--- config.mk ---
export PLATFORM = ihp-sg13g2
export DESIGN_NAME = circuit7_sched
export DESIGN_NICKNAME = d
export VERILOG_FILES = /design/src/rtl/circuit7_sched_pkg.sv /design/src/rtl/circuit7_sched_sdiv_iter.sv /design/src/rtl/circuit7_sched.sv
export SDC_FILE = /design/constraint.sdc
export NUM_CORES = 2
export LEC_CHECK = 0
export BUFFER_PORTS_ARGS = -buffer_cell sg13g2_buf_2
export CAP_MARGIN = 10
export CELL_PAD_IN_SITES_DETAIL_PLACEMENT = 1
export CELL_PAD_IN_SITES_GLOBAL_PLACEMENT = 2
export CORE_MARGIN = 20
export CORE_UTILIZATION = 37
export CTS_BUF_LIST = sg13g2_buf_4
export DETAILED_ROUTE_END_ITERATION = 7
export PLACE_DENSITY = 0.76
export SYNTH_ARGS = -nofsm -noshare
export SYNTH_HDL_FRONTEND = slang
export SYNTH_SLANG_ARGS = --single-unit
--- constraint.sdc ---
create_clock -name clk -period 16.05 [get_ports clk]
set_clock_uncertainty 0.15 [all_clocks]
set_input_delay 3.21 -clock clk [delete_from_list [all_inputs] [get_ports clk]]
set_output_delay 3.21 -clock clk [all_outputs]
set_load 0.02 [all_outputs]
--- src/rtl/circuit7_sched_pkg.sv ---
// Shared types and constants for the circuit7 divide/modulo/compare/select sequencer.
package circuit7_pkg;

  typedef enum logic [2:0] {
    IDLE    = 3'd0,
    LOAD_AB = 3'd1,
    RUN_AB  = 3'd2,
    FIX_AB  = 3'd3,
    LOAD_CD = 3'd4,
    RUN_CD  = 3'd5,
    FIX_CD  = 3'd6,
    WRITE   = 3'd7
  } state_t;

  // Quotient returned for a zero divisor; sliced down to the operand width.
  localparam int MAX_DATAWIDTH = 256;
  localparam logic [MAX_DATAWIDTH-1:0] DIV0_QUOT = '1;

  function automatic int LAT_FULL(input int w);
    return 2 * w + 5;
  endfunction

  function automatic int LAT_SKIP(input int w);
    return w + 4;
  endfunction

endpackage

--- src/rtl/circuit7_sched_sdiv_iter.sv ---
// Iterative signed divider: restoring division on magnitudes, one quotient bit per cycle.
// load captures magnitudes and signs; quot/rem present the sign-corrected result.
module sdiv_iter
  import circuit7_pkg::*;
#(
  parameter int DATAWIDTH = 64
) (
  input  logic                 clk,
  input  logic                 rst,
  input  logic                 load,
  input  logic [DATAWIDTH-1:0] dividend,
  input  logic [DATAWIDTH-1:0] divisor,
  output logic [DATAWIDTH-1:0] quot,
  output logic [DATAWIDTH-1:0] rem,
  output logic                 dz
);

  localparam int CW = $clog2(DATAWIDTH + 1);

  logic [DATAWIDTH-1:0] rem_reg;
  logic [DATAWIDTH-1:0] quo_reg;   // dividend bits shift out as quotient bits shift in
  logic [DATAWIDTH-1:0] dvs_reg;
  logic                 neg_n_reg;
  logic                 neg_d_reg;
  logic [CW-1:0]        cnt_reg;

  logic [DATAWIDTH:0]   shifted;
  logic [DATAWIDTH:0]   trial;

  always_comb begin
    shifted = {rem_reg, quo_reg[DATAWIDTH-1]};
    trial   = shifted - {1'b0, dvs_reg};
  end

  always_ff @(posedge clk or posedge rst) begin
    if (rst) begin
      rem_reg   <= '0;
      quo_reg   <= '0;
      dvs_reg   <= '0;
      neg_n_reg <= 1'b0;
      neg_d_reg <= 1'b0;
      cnt_reg   <= '0;
    end else if (load) begin
      rem_reg   <= '0;
      quo_reg   <= dividend[DATAWIDTH-1] ? -dividend : dividend;
      dvs_reg   <= divisor[DATAWIDTH-1] ? -divisor : divisor;
      neg_n_reg <= dividend[DATAWIDTH-1];
      neg_d_reg <= divisor[DATAWIDTH-1];
      cnt_reg   <= CW'(DATAWIDTH);
    end else if (cnt_reg != '0) begin
      cnt_reg <= cnt_reg - CW'(1);
      if (!trial[DATAWIDTH]) begin
        rem_reg <= trial[DATAWIDTH-1:0];
        quo_reg <= {quo_reg[DATAWIDTH-2:0], 1'b1};
      end else begin
        rem_reg <= shifted[DATAWIDTH-1:0];
        quo_reg <= {quo_reg[DATAWIDTH-2:0], 1'b0};
      end
    end
  end

  // A zero divisor leaves rem = |dividend|, so only the quotient needs overriding.
  always_comb begin
    dz   = (dvs_reg == '0);
    quot = dz ? DIV0_QUOT[DATAWIDTH-1:0]
              : ((neg_n_reg ^ neg_d_reg) ? -quo_reg : quo_reg);
    rem  = neg_n_reg ? -rem_reg : rem_reg;
  end

endmodule

--- src/rtl/circuit7_sched.sv ---
// Sequencer computing z = (a % b == zero) ? c / d : a / b on one shared iterative divider.
// Define CIRCUIT7_SCHED_SKIP_EN to skip the c/d division when the compare fails.
module circuit7_sched
  import circuit7_pkg::*;
#(
  parameter int DATAWIDTH = 64
) (
  input  logic                 clk,
  input  logic                 rst,
  input  logic                 start,
  input  logic [DATAWIDTH-1:0] a,
  input  logic [DATAWIDTH-1:0] b,
  input  logic [DATAWIDTH-1:0] c,
  input  logic [DATAWIDTH-1:0] d,
  input  logic [DATAWIDTH-1:0] zero,
  output logic                 busy,
  output logic                 done,
  output logic [DATAWIDTH-1:0] z,
  output logic                 div0
);

  localparam int CW = $clog2(DATAWIDTH + 1);

  state_t               state_reg;
  logic [DATAWIDTH-1:0] a_reg, b_reg, c_reg, d_reg, zero_reg;
  logic [DATAWIDTH-1:0] q_ab_reg, q_cd_reg, z_reg;
  logic                 geqz_reg;
  logic                 busy_reg, done_reg, div0_reg;
  logic [CW-1:0]        cnt_reg;

  logic                 div_load;
  logic [DATAWIDTH-1:0] div_dividend, div_divisor, div_quot, div_rem;
  logic                 div_dz;

  assign div_load     = (state_reg == LOAD_AB) || (state_reg == LOAD_CD);
  assign div_dividend = (state_reg == LOAD_CD) ? c_reg : a_reg;
  assign div_divisor  = (state_reg == LOAD_CD) ? d_reg : b_reg;

  sdiv_iter #(.DATAWIDTH(DATAWIDTH)) u_div (
    .clk      (clk),
    .rst      (rst),
    .load     (div_load),
    .dividend (div_dividend),
    .divisor  (div_divisor),
    .quot     (div_quot),
    .rem      (div_rem),
    .dz       (div_dz)
  );

  always_ff @(posedge clk or posedge rst) begin
    if (rst) begin
      state_reg <= IDLE;
      a_reg     <= '0;
      b_reg     <= '0;
      c_reg     <= '0;
      d_reg     <= '0;
      zero_reg  <= '0;
      q_ab_reg  <= '0;
      q_cd_reg  <= '0;
      z_reg     <= '0;
      geqz_reg  <= 1'b0;
      busy_reg  <= 1'b0;
      done_reg  <= 1'b0;
      div0_reg  <= 1'b0;
      cnt_reg   <= '0;
    end else begin
      done_reg <= 1'b0;
      case (state_reg)
        IDLE: begin
          if (start) begin
            a_reg     <= a;
            b_reg     <= b;
            c_reg     <= c;
            d_reg     <= d;
            zero_reg  <= zero;
            div0_reg  <= 1'b0;
            busy_reg  <= 1'b1;
            state_reg <= LOAD_AB;
          end
        end
        LOAD_AB: begin
          cnt_reg   <= CW'(DATAWIDTH - 1);
          state_reg <= RUN_AB;
        end
        RUN_AB: begin
          if (cnt_reg == '0) state_reg <= FIX_AB;
          else               cnt_reg   <= cnt_reg - CW'(1);
        end
        FIX_AB: begin
          q_ab_reg  <= div_quot;
          geqz_reg  <= (div_rem == zero_reg);
          if (div_dz) div0_reg <= 1'b1;
          state_reg <= LOAD_CD;
        end
        LOAD_CD: begin
          cnt_reg <= CW'(DATAWIDTH - 1);
`ifdef CIRCUIT7_SCHED_SKIP_EN
          // The compare result is registered on leaving FIX_AB, so the skip is decided here.
          state_reg <= geqz_reg ? RUN_CD : WRITE;
`else
          state_reg <= RUN_CD;
`endif
        end
        RUN_CD: begin
          if (cnt_reg == '0) state_reg <= FIX_CD;
          else               cnt_reg   <= cnt_reg - CW'(1);
        end
        FIX_CD: begin
          q_cd_reg  <= div_quot;
          if (div_dz) div0_reg <= 1'b1;
          state_reg <= WRITE;
        end
        WRITE: begin
          z_reg     <= geqz_reg ? q_cd_reg : q_ab_reg;
          done_reg  <= 1'b1;
          busy_reg  <= 1'b0;
          state_reg <= IDLE;
        end
        default: state_reg <= IDLE;
      endcase
    end
  end

  assign busy = busy_reg;
  assign done = done_reg;
  assign z    = z_reg;
  assign div0 = div0_reg;

endmodule
# Yosys cells after proc, flatten, opt, wreduce, memory -nomap -nowiden

Cells that the tools add are included.
Widths: inputs -> output; s select.

Bits in registers: 727
Input bits: 323

Add/sub/neg operators: 7
Bitwise gates (word level): 1
Reduce and logical (&&, ||, !) cells: 17
Muxes and demuxes: 28
Equality and inequality tests: 13

Operators by type and width:

| kind                | count |
|---|---|
| $mux 64             | 13 |
| $neg 64->64         | 4 |
| $sub 65x64->65      | 1 |
| $eq 64x64->1        | 1 |
| $logic_not 64->1    | 1 |
| $pmux 3 s8          | 1 |
| $mux 7              | 3 |
| $pmux 7 s2          | 1 |
| $sub 7x1->7 const B | 2 |
| $eq 3x3->1 const B  | 4 |
| $mux 3              | 3 |
| $ne 2x2->1 const B  | 4 |
| $reduce_bool 2->1   | 4 |
| $logic_not 7->1     | 1 |
| $reduce_bool 7->1   | 1 |
| $eq 3x2->1 const B  | 2 |
| $reduce_and 2->1    | 3 |
| $reduce_and 3->1    | 2 |
| $reduce_or 2->1     | 3 |
| $mux 1              | 5 |
| $pmux 1 s2          | 2 |
| $eq 3x1->1 const B  | 1 |
| $logic_not 3->1     | 1 |
| $ne 2x1->1 const B  | 1 |
| other kinds (2)     | 2 |

# Longest topological paths before layout

Word-level depth: 5
Gate-level depth with buffers: 28
Depth with buffers taken out: 18

# By module

Synthesis repeated with hierarchy kept, for this count alone.

Cells, all modules: 4414
Area, all modules: 76257.1 µm²

Modules (own cells, without submodules):

| module         | cells an instance | area each (µm²) | times used |
|---|---|---|---|
| circuit7_sched | 1620              | 41573.3         | 1 |
| sdiv_iter      | 2794              | 34683.8         | 1 |

# Worst setup path before layout

OpenSTA, ideal clock, no wires.

Kind: input-to-reg
Start point: input port start
End point: register zero_reg[16]
Setup time: 122 ps
Stages on the path: 6
Buffers on the path: 3
Setup slack: 11738 ps
Arrival time: 4040 ps
Cells stage by stage: inv_1 nor4_1 buf_1 buf_1 buf_1 mux2_1

Cells in the longest elaborated chain, start to end: 1

Ends and longest elaborated chain:

| what                       | line                 | text |
|---|---|---|
| from (decl)                | circuit7_sched.sv:10 | `input logic start,` |
| $reduce_and 2->1 (no line) | --                   |  |
| to (signal assigned)       | circuit7_sched.sv:75 | `zero_reg <= zero;` |
| to (decl)                  | circuit7_sched.sv:25 | `logic [DATAWIDTH-1:0] a_reg, b_reg, c_reg, d_reg, zero_reg;` |

Every way passes these cells.
A chain may end at the register's enable or synchronous reset.

# Worst setup path in the final report

Start point: input port start
End point: register c_reg[27]

Cells in the longest elaborated chain, start to end: 1

Ends and longest elaborated chain:

| what                       | line                 | text |
|---|---|---|
| $reduce_and 2->1 (no line) | --                   |  |
| to (signal assigned)       | circuit7_sched.sv:55 | `c_reg <= '0;` |
| to (signal assigned)       | circuit7_sched.sv:73 | `c_reg <= c;` |
| to (decl)                  | circuit7_sched.sv:25 |  |

Every way passes these cells.

==> results.toml <==
[die]
chipHeight_um = 495
core-area_um2 = 204000
rows = 119
die-area_um2 = 245000
io_pins = 390
tap_cells = 0
die_w_um = 495
start_util_pct = 37.5

[sta]
min_period_over_period_pct = 36.4
finalMaxSlewViolations = 0
drv_fanout = 1
hold_viol = 0
period_minus_slack_ns = 5.84
setup_viol = 0
fmax_mhz = 171
setup_slack_ns = 10.21
whs_ns = 0.134
setup_tns_ns = 0
slew_headroom_pct = 69.9
worst_pin_slew_ns = 0.754
rsz0062_at_grt = "false"

[critical_path]
r2r_cells = 18
end_kind = "flip-flop"
worst_ep_arrival_time_ns = 6.19
cp_max_fo = 8
start_kind = "input pin"
critPathKind = "input pin to flip-flop"
cp.required_ns = 16.40
r2r-end = "geqz_reg$_DFFE_PP0P_"
ff2ff_setup_slack_ns = 11.18
r2r_start = "u_div.rem_reg[2]$_DFFE_PP0P_"

[power_and_ir_drop]
p_sw_share_pct = 35.3
clkPwrFrac_pct = 10.2
peakVddDrop_v = 0.00398
p_int_mw = 5.87
seqPwrFrac_pct = 46.6
total_leakage_power_nw = 7590
p_total_mw = 9.07
comb_power_share_pct = 43.1
p_sw_mw = 3.20
p_per_area_nw_per_um2 = 110

[flow_run]
drv_cap = 0

[detailed_routing]
via_per_inst = 6.22
dr_wl_metal3_mm = 93.0
drc = 0
antenna_left = 0
vias = 32775
post_drt_wl_per_cell_um = 35.0
wl_metal4_mm = 2.09
routed_wl_mm = 185
first_pass_iters = 5
drtIter0Drc = 1251
routedLengthmetal2_mm = 89.3

[synth]
ys_top_cells_by_count = "dfrbpq_1, nand2_1, mux2_1"
syn_area_um2 = 76600
synth-seq-cells = 727
synthCells = 4687
ys_seq_area_share_pct = 46.5
ys.flop_type = "dfrbpq_1"
avgSynthCellArea_um2 = 16.3
yosysMostFrequentCell = "dfrbpq_1"
yosysWarnings = 1
yosysTopAreaCell = "dfrbpq_1"
ys_types = 36
syn-num-nets = 5010
synthTopCellsByArea = "dfrbpq_1, mux2_1, o21ai_1"
yosysTopAreaCellShare_pct = 46.5

[global_route]
grt_max_degree = 17
antenna_found_initial = 1
overflow = 0
grt_util_all_layers_pct = 9.55
grt_pass1_wl_mm = 272
grt_pass1_vias = 36031

[worst_hold_path]
min_path_type = "flip-flop to flip-flop"
min_path_cells = 2
hp-start = "q_ab_reg[7]$_DFFE_PP0P_"
min_to = "q_ab_reg[7]$_DFFE_PP0P_"

[place]
hpwl_mm = 151
gp_congestion = 0.560
port_buffers = 389
preCtsSetupSlack_ns = 9.47

[clocking]
post-cts-setup-buffer-count = 0
post_cts_resized = 0
clock_tree.root_cell = "buf_4"
cts_buffer_depth = 4
clkLatencyLatePin_ns = 0.65
clock-sinks = 727
cts_tree = "done"
holdBufCountCts = 0
cts.clk_slew.worst_paths_ns = 0.04
cts_buffers = 181
cts_max_level = 5

[cells_and_area]
diodes = 0
drive_above_1_share_pct = 11.9
areaGrowthSynthToFinish_pct = 7.51
nets = 5526

[outcome]
violations = "fanout limit"
outcome = "complete, but fails checks"
==> power groups by stage <==
| stage | clock [mW] | combinational, mW | sequential, mW |
|---|---|---|---|
| floorplan | 0 | 3.17 | 4.08 |
| global placement | 0 | 3.86 | 4.26 |
| detailed placement | 0 | 3.94 | 4.27 |
| CTS | 0.927 | 3.96 | 4.24 |
| global route | 1.01 | 4.38 | 4.32 |
| finish | 0.930 | 3.91 | 4.23 |
==> metal layers <==
layer   global-route usage [%]  vias up  part of all wire [%]
Metal5                       0        -                 0.039
Metal4                   0.105        6                   1.1
Metal3                    17.6      237                    50
Metal2                    20.7    15223                    48
Metal1                       -    17309                     -
==> area by class of cell <==
type,instances,area (um2)
inverter,153,833
clock buffer,185,2690
multi-input combinational,3290,35900
clock inverter,67,421
fill,14152,122000
sequential,727,35600
timing repair buffer,850,6870
==> critical path, stage by stage <==
cell    delay, ns
buf_2        0.08
inv_1        0.03
nor4_1       0.57
buf_1        0.38
buf_1        0.29
buf_1        0.23
buf_1        0.25
buf_1        0.22
buf_1        0.24
buf_1        0.23
buf_1        0.25
mux2_1       0.21
==> worst max-delay path by stage <==
stage                                 end  slack, ns   from  cells after the start
floorplan            a_reg[0]$_DFFE_PP0P_       0.30    rst                      1
global placement    a_reg[27]$_DFFE_PP0P_       9.60  start                     12
detailed placement  c_reg[27]$_DFFE_PP0P_       9.47  start                     12
global route        a_reg[25]$_DFFE_PP0P_      10.03  start                     12
CTS                 a_reg[25]$_DFFE_PP0P_      10.17  start                     12
finish              c_reg[27]$_DFFE_PP0P_      10.21  start                     12
==> per-stage QoR <==
step	cell area, um2	utilization, %	std cells
2_1_floorplan	76600	-	4687
3_3_place_gp	79200	38.7	5020
3_5_place_dp	79200	38.7	5020
4_1_cts	82300	40.3	5272
5_1_grt	82300	40.3	5272
6_report	82300	40.3	5272
==> cells by family after synthesis <==
logic type	after synthesis	synth area share (%)
DFF	727	46.5
xor gates and xnor gates	397	7.53
and+or+nand+nor	1573	17.4
buffers and inverters	670	6.61
AOI/OAI and AO/OA	823	10.2
muxes	497	11.8
==> placed cells by master, fill, tap and decap left out, types with 142 or more instances in the layout <==
master | Yosys | routed
dfrbpq_1 | 727 | 727
nand2_1 | 528 | 528
nor3_1 | 153 | 153
a21oi_1 | 225 | 225
inv_1 | 153 | 195
mux2_1 | 497 | 497
buf_1 | 414 | 461
buf_2 | 63 | 389
buf_4 | 32 | 185
o21ai_1 | 487 | 487
nor2_1 | 380 | 380
xor2_1 | 142 | 142
xnor2_1 | 255 | 255
Note: power is estimated with default switching activity, not from simulation.
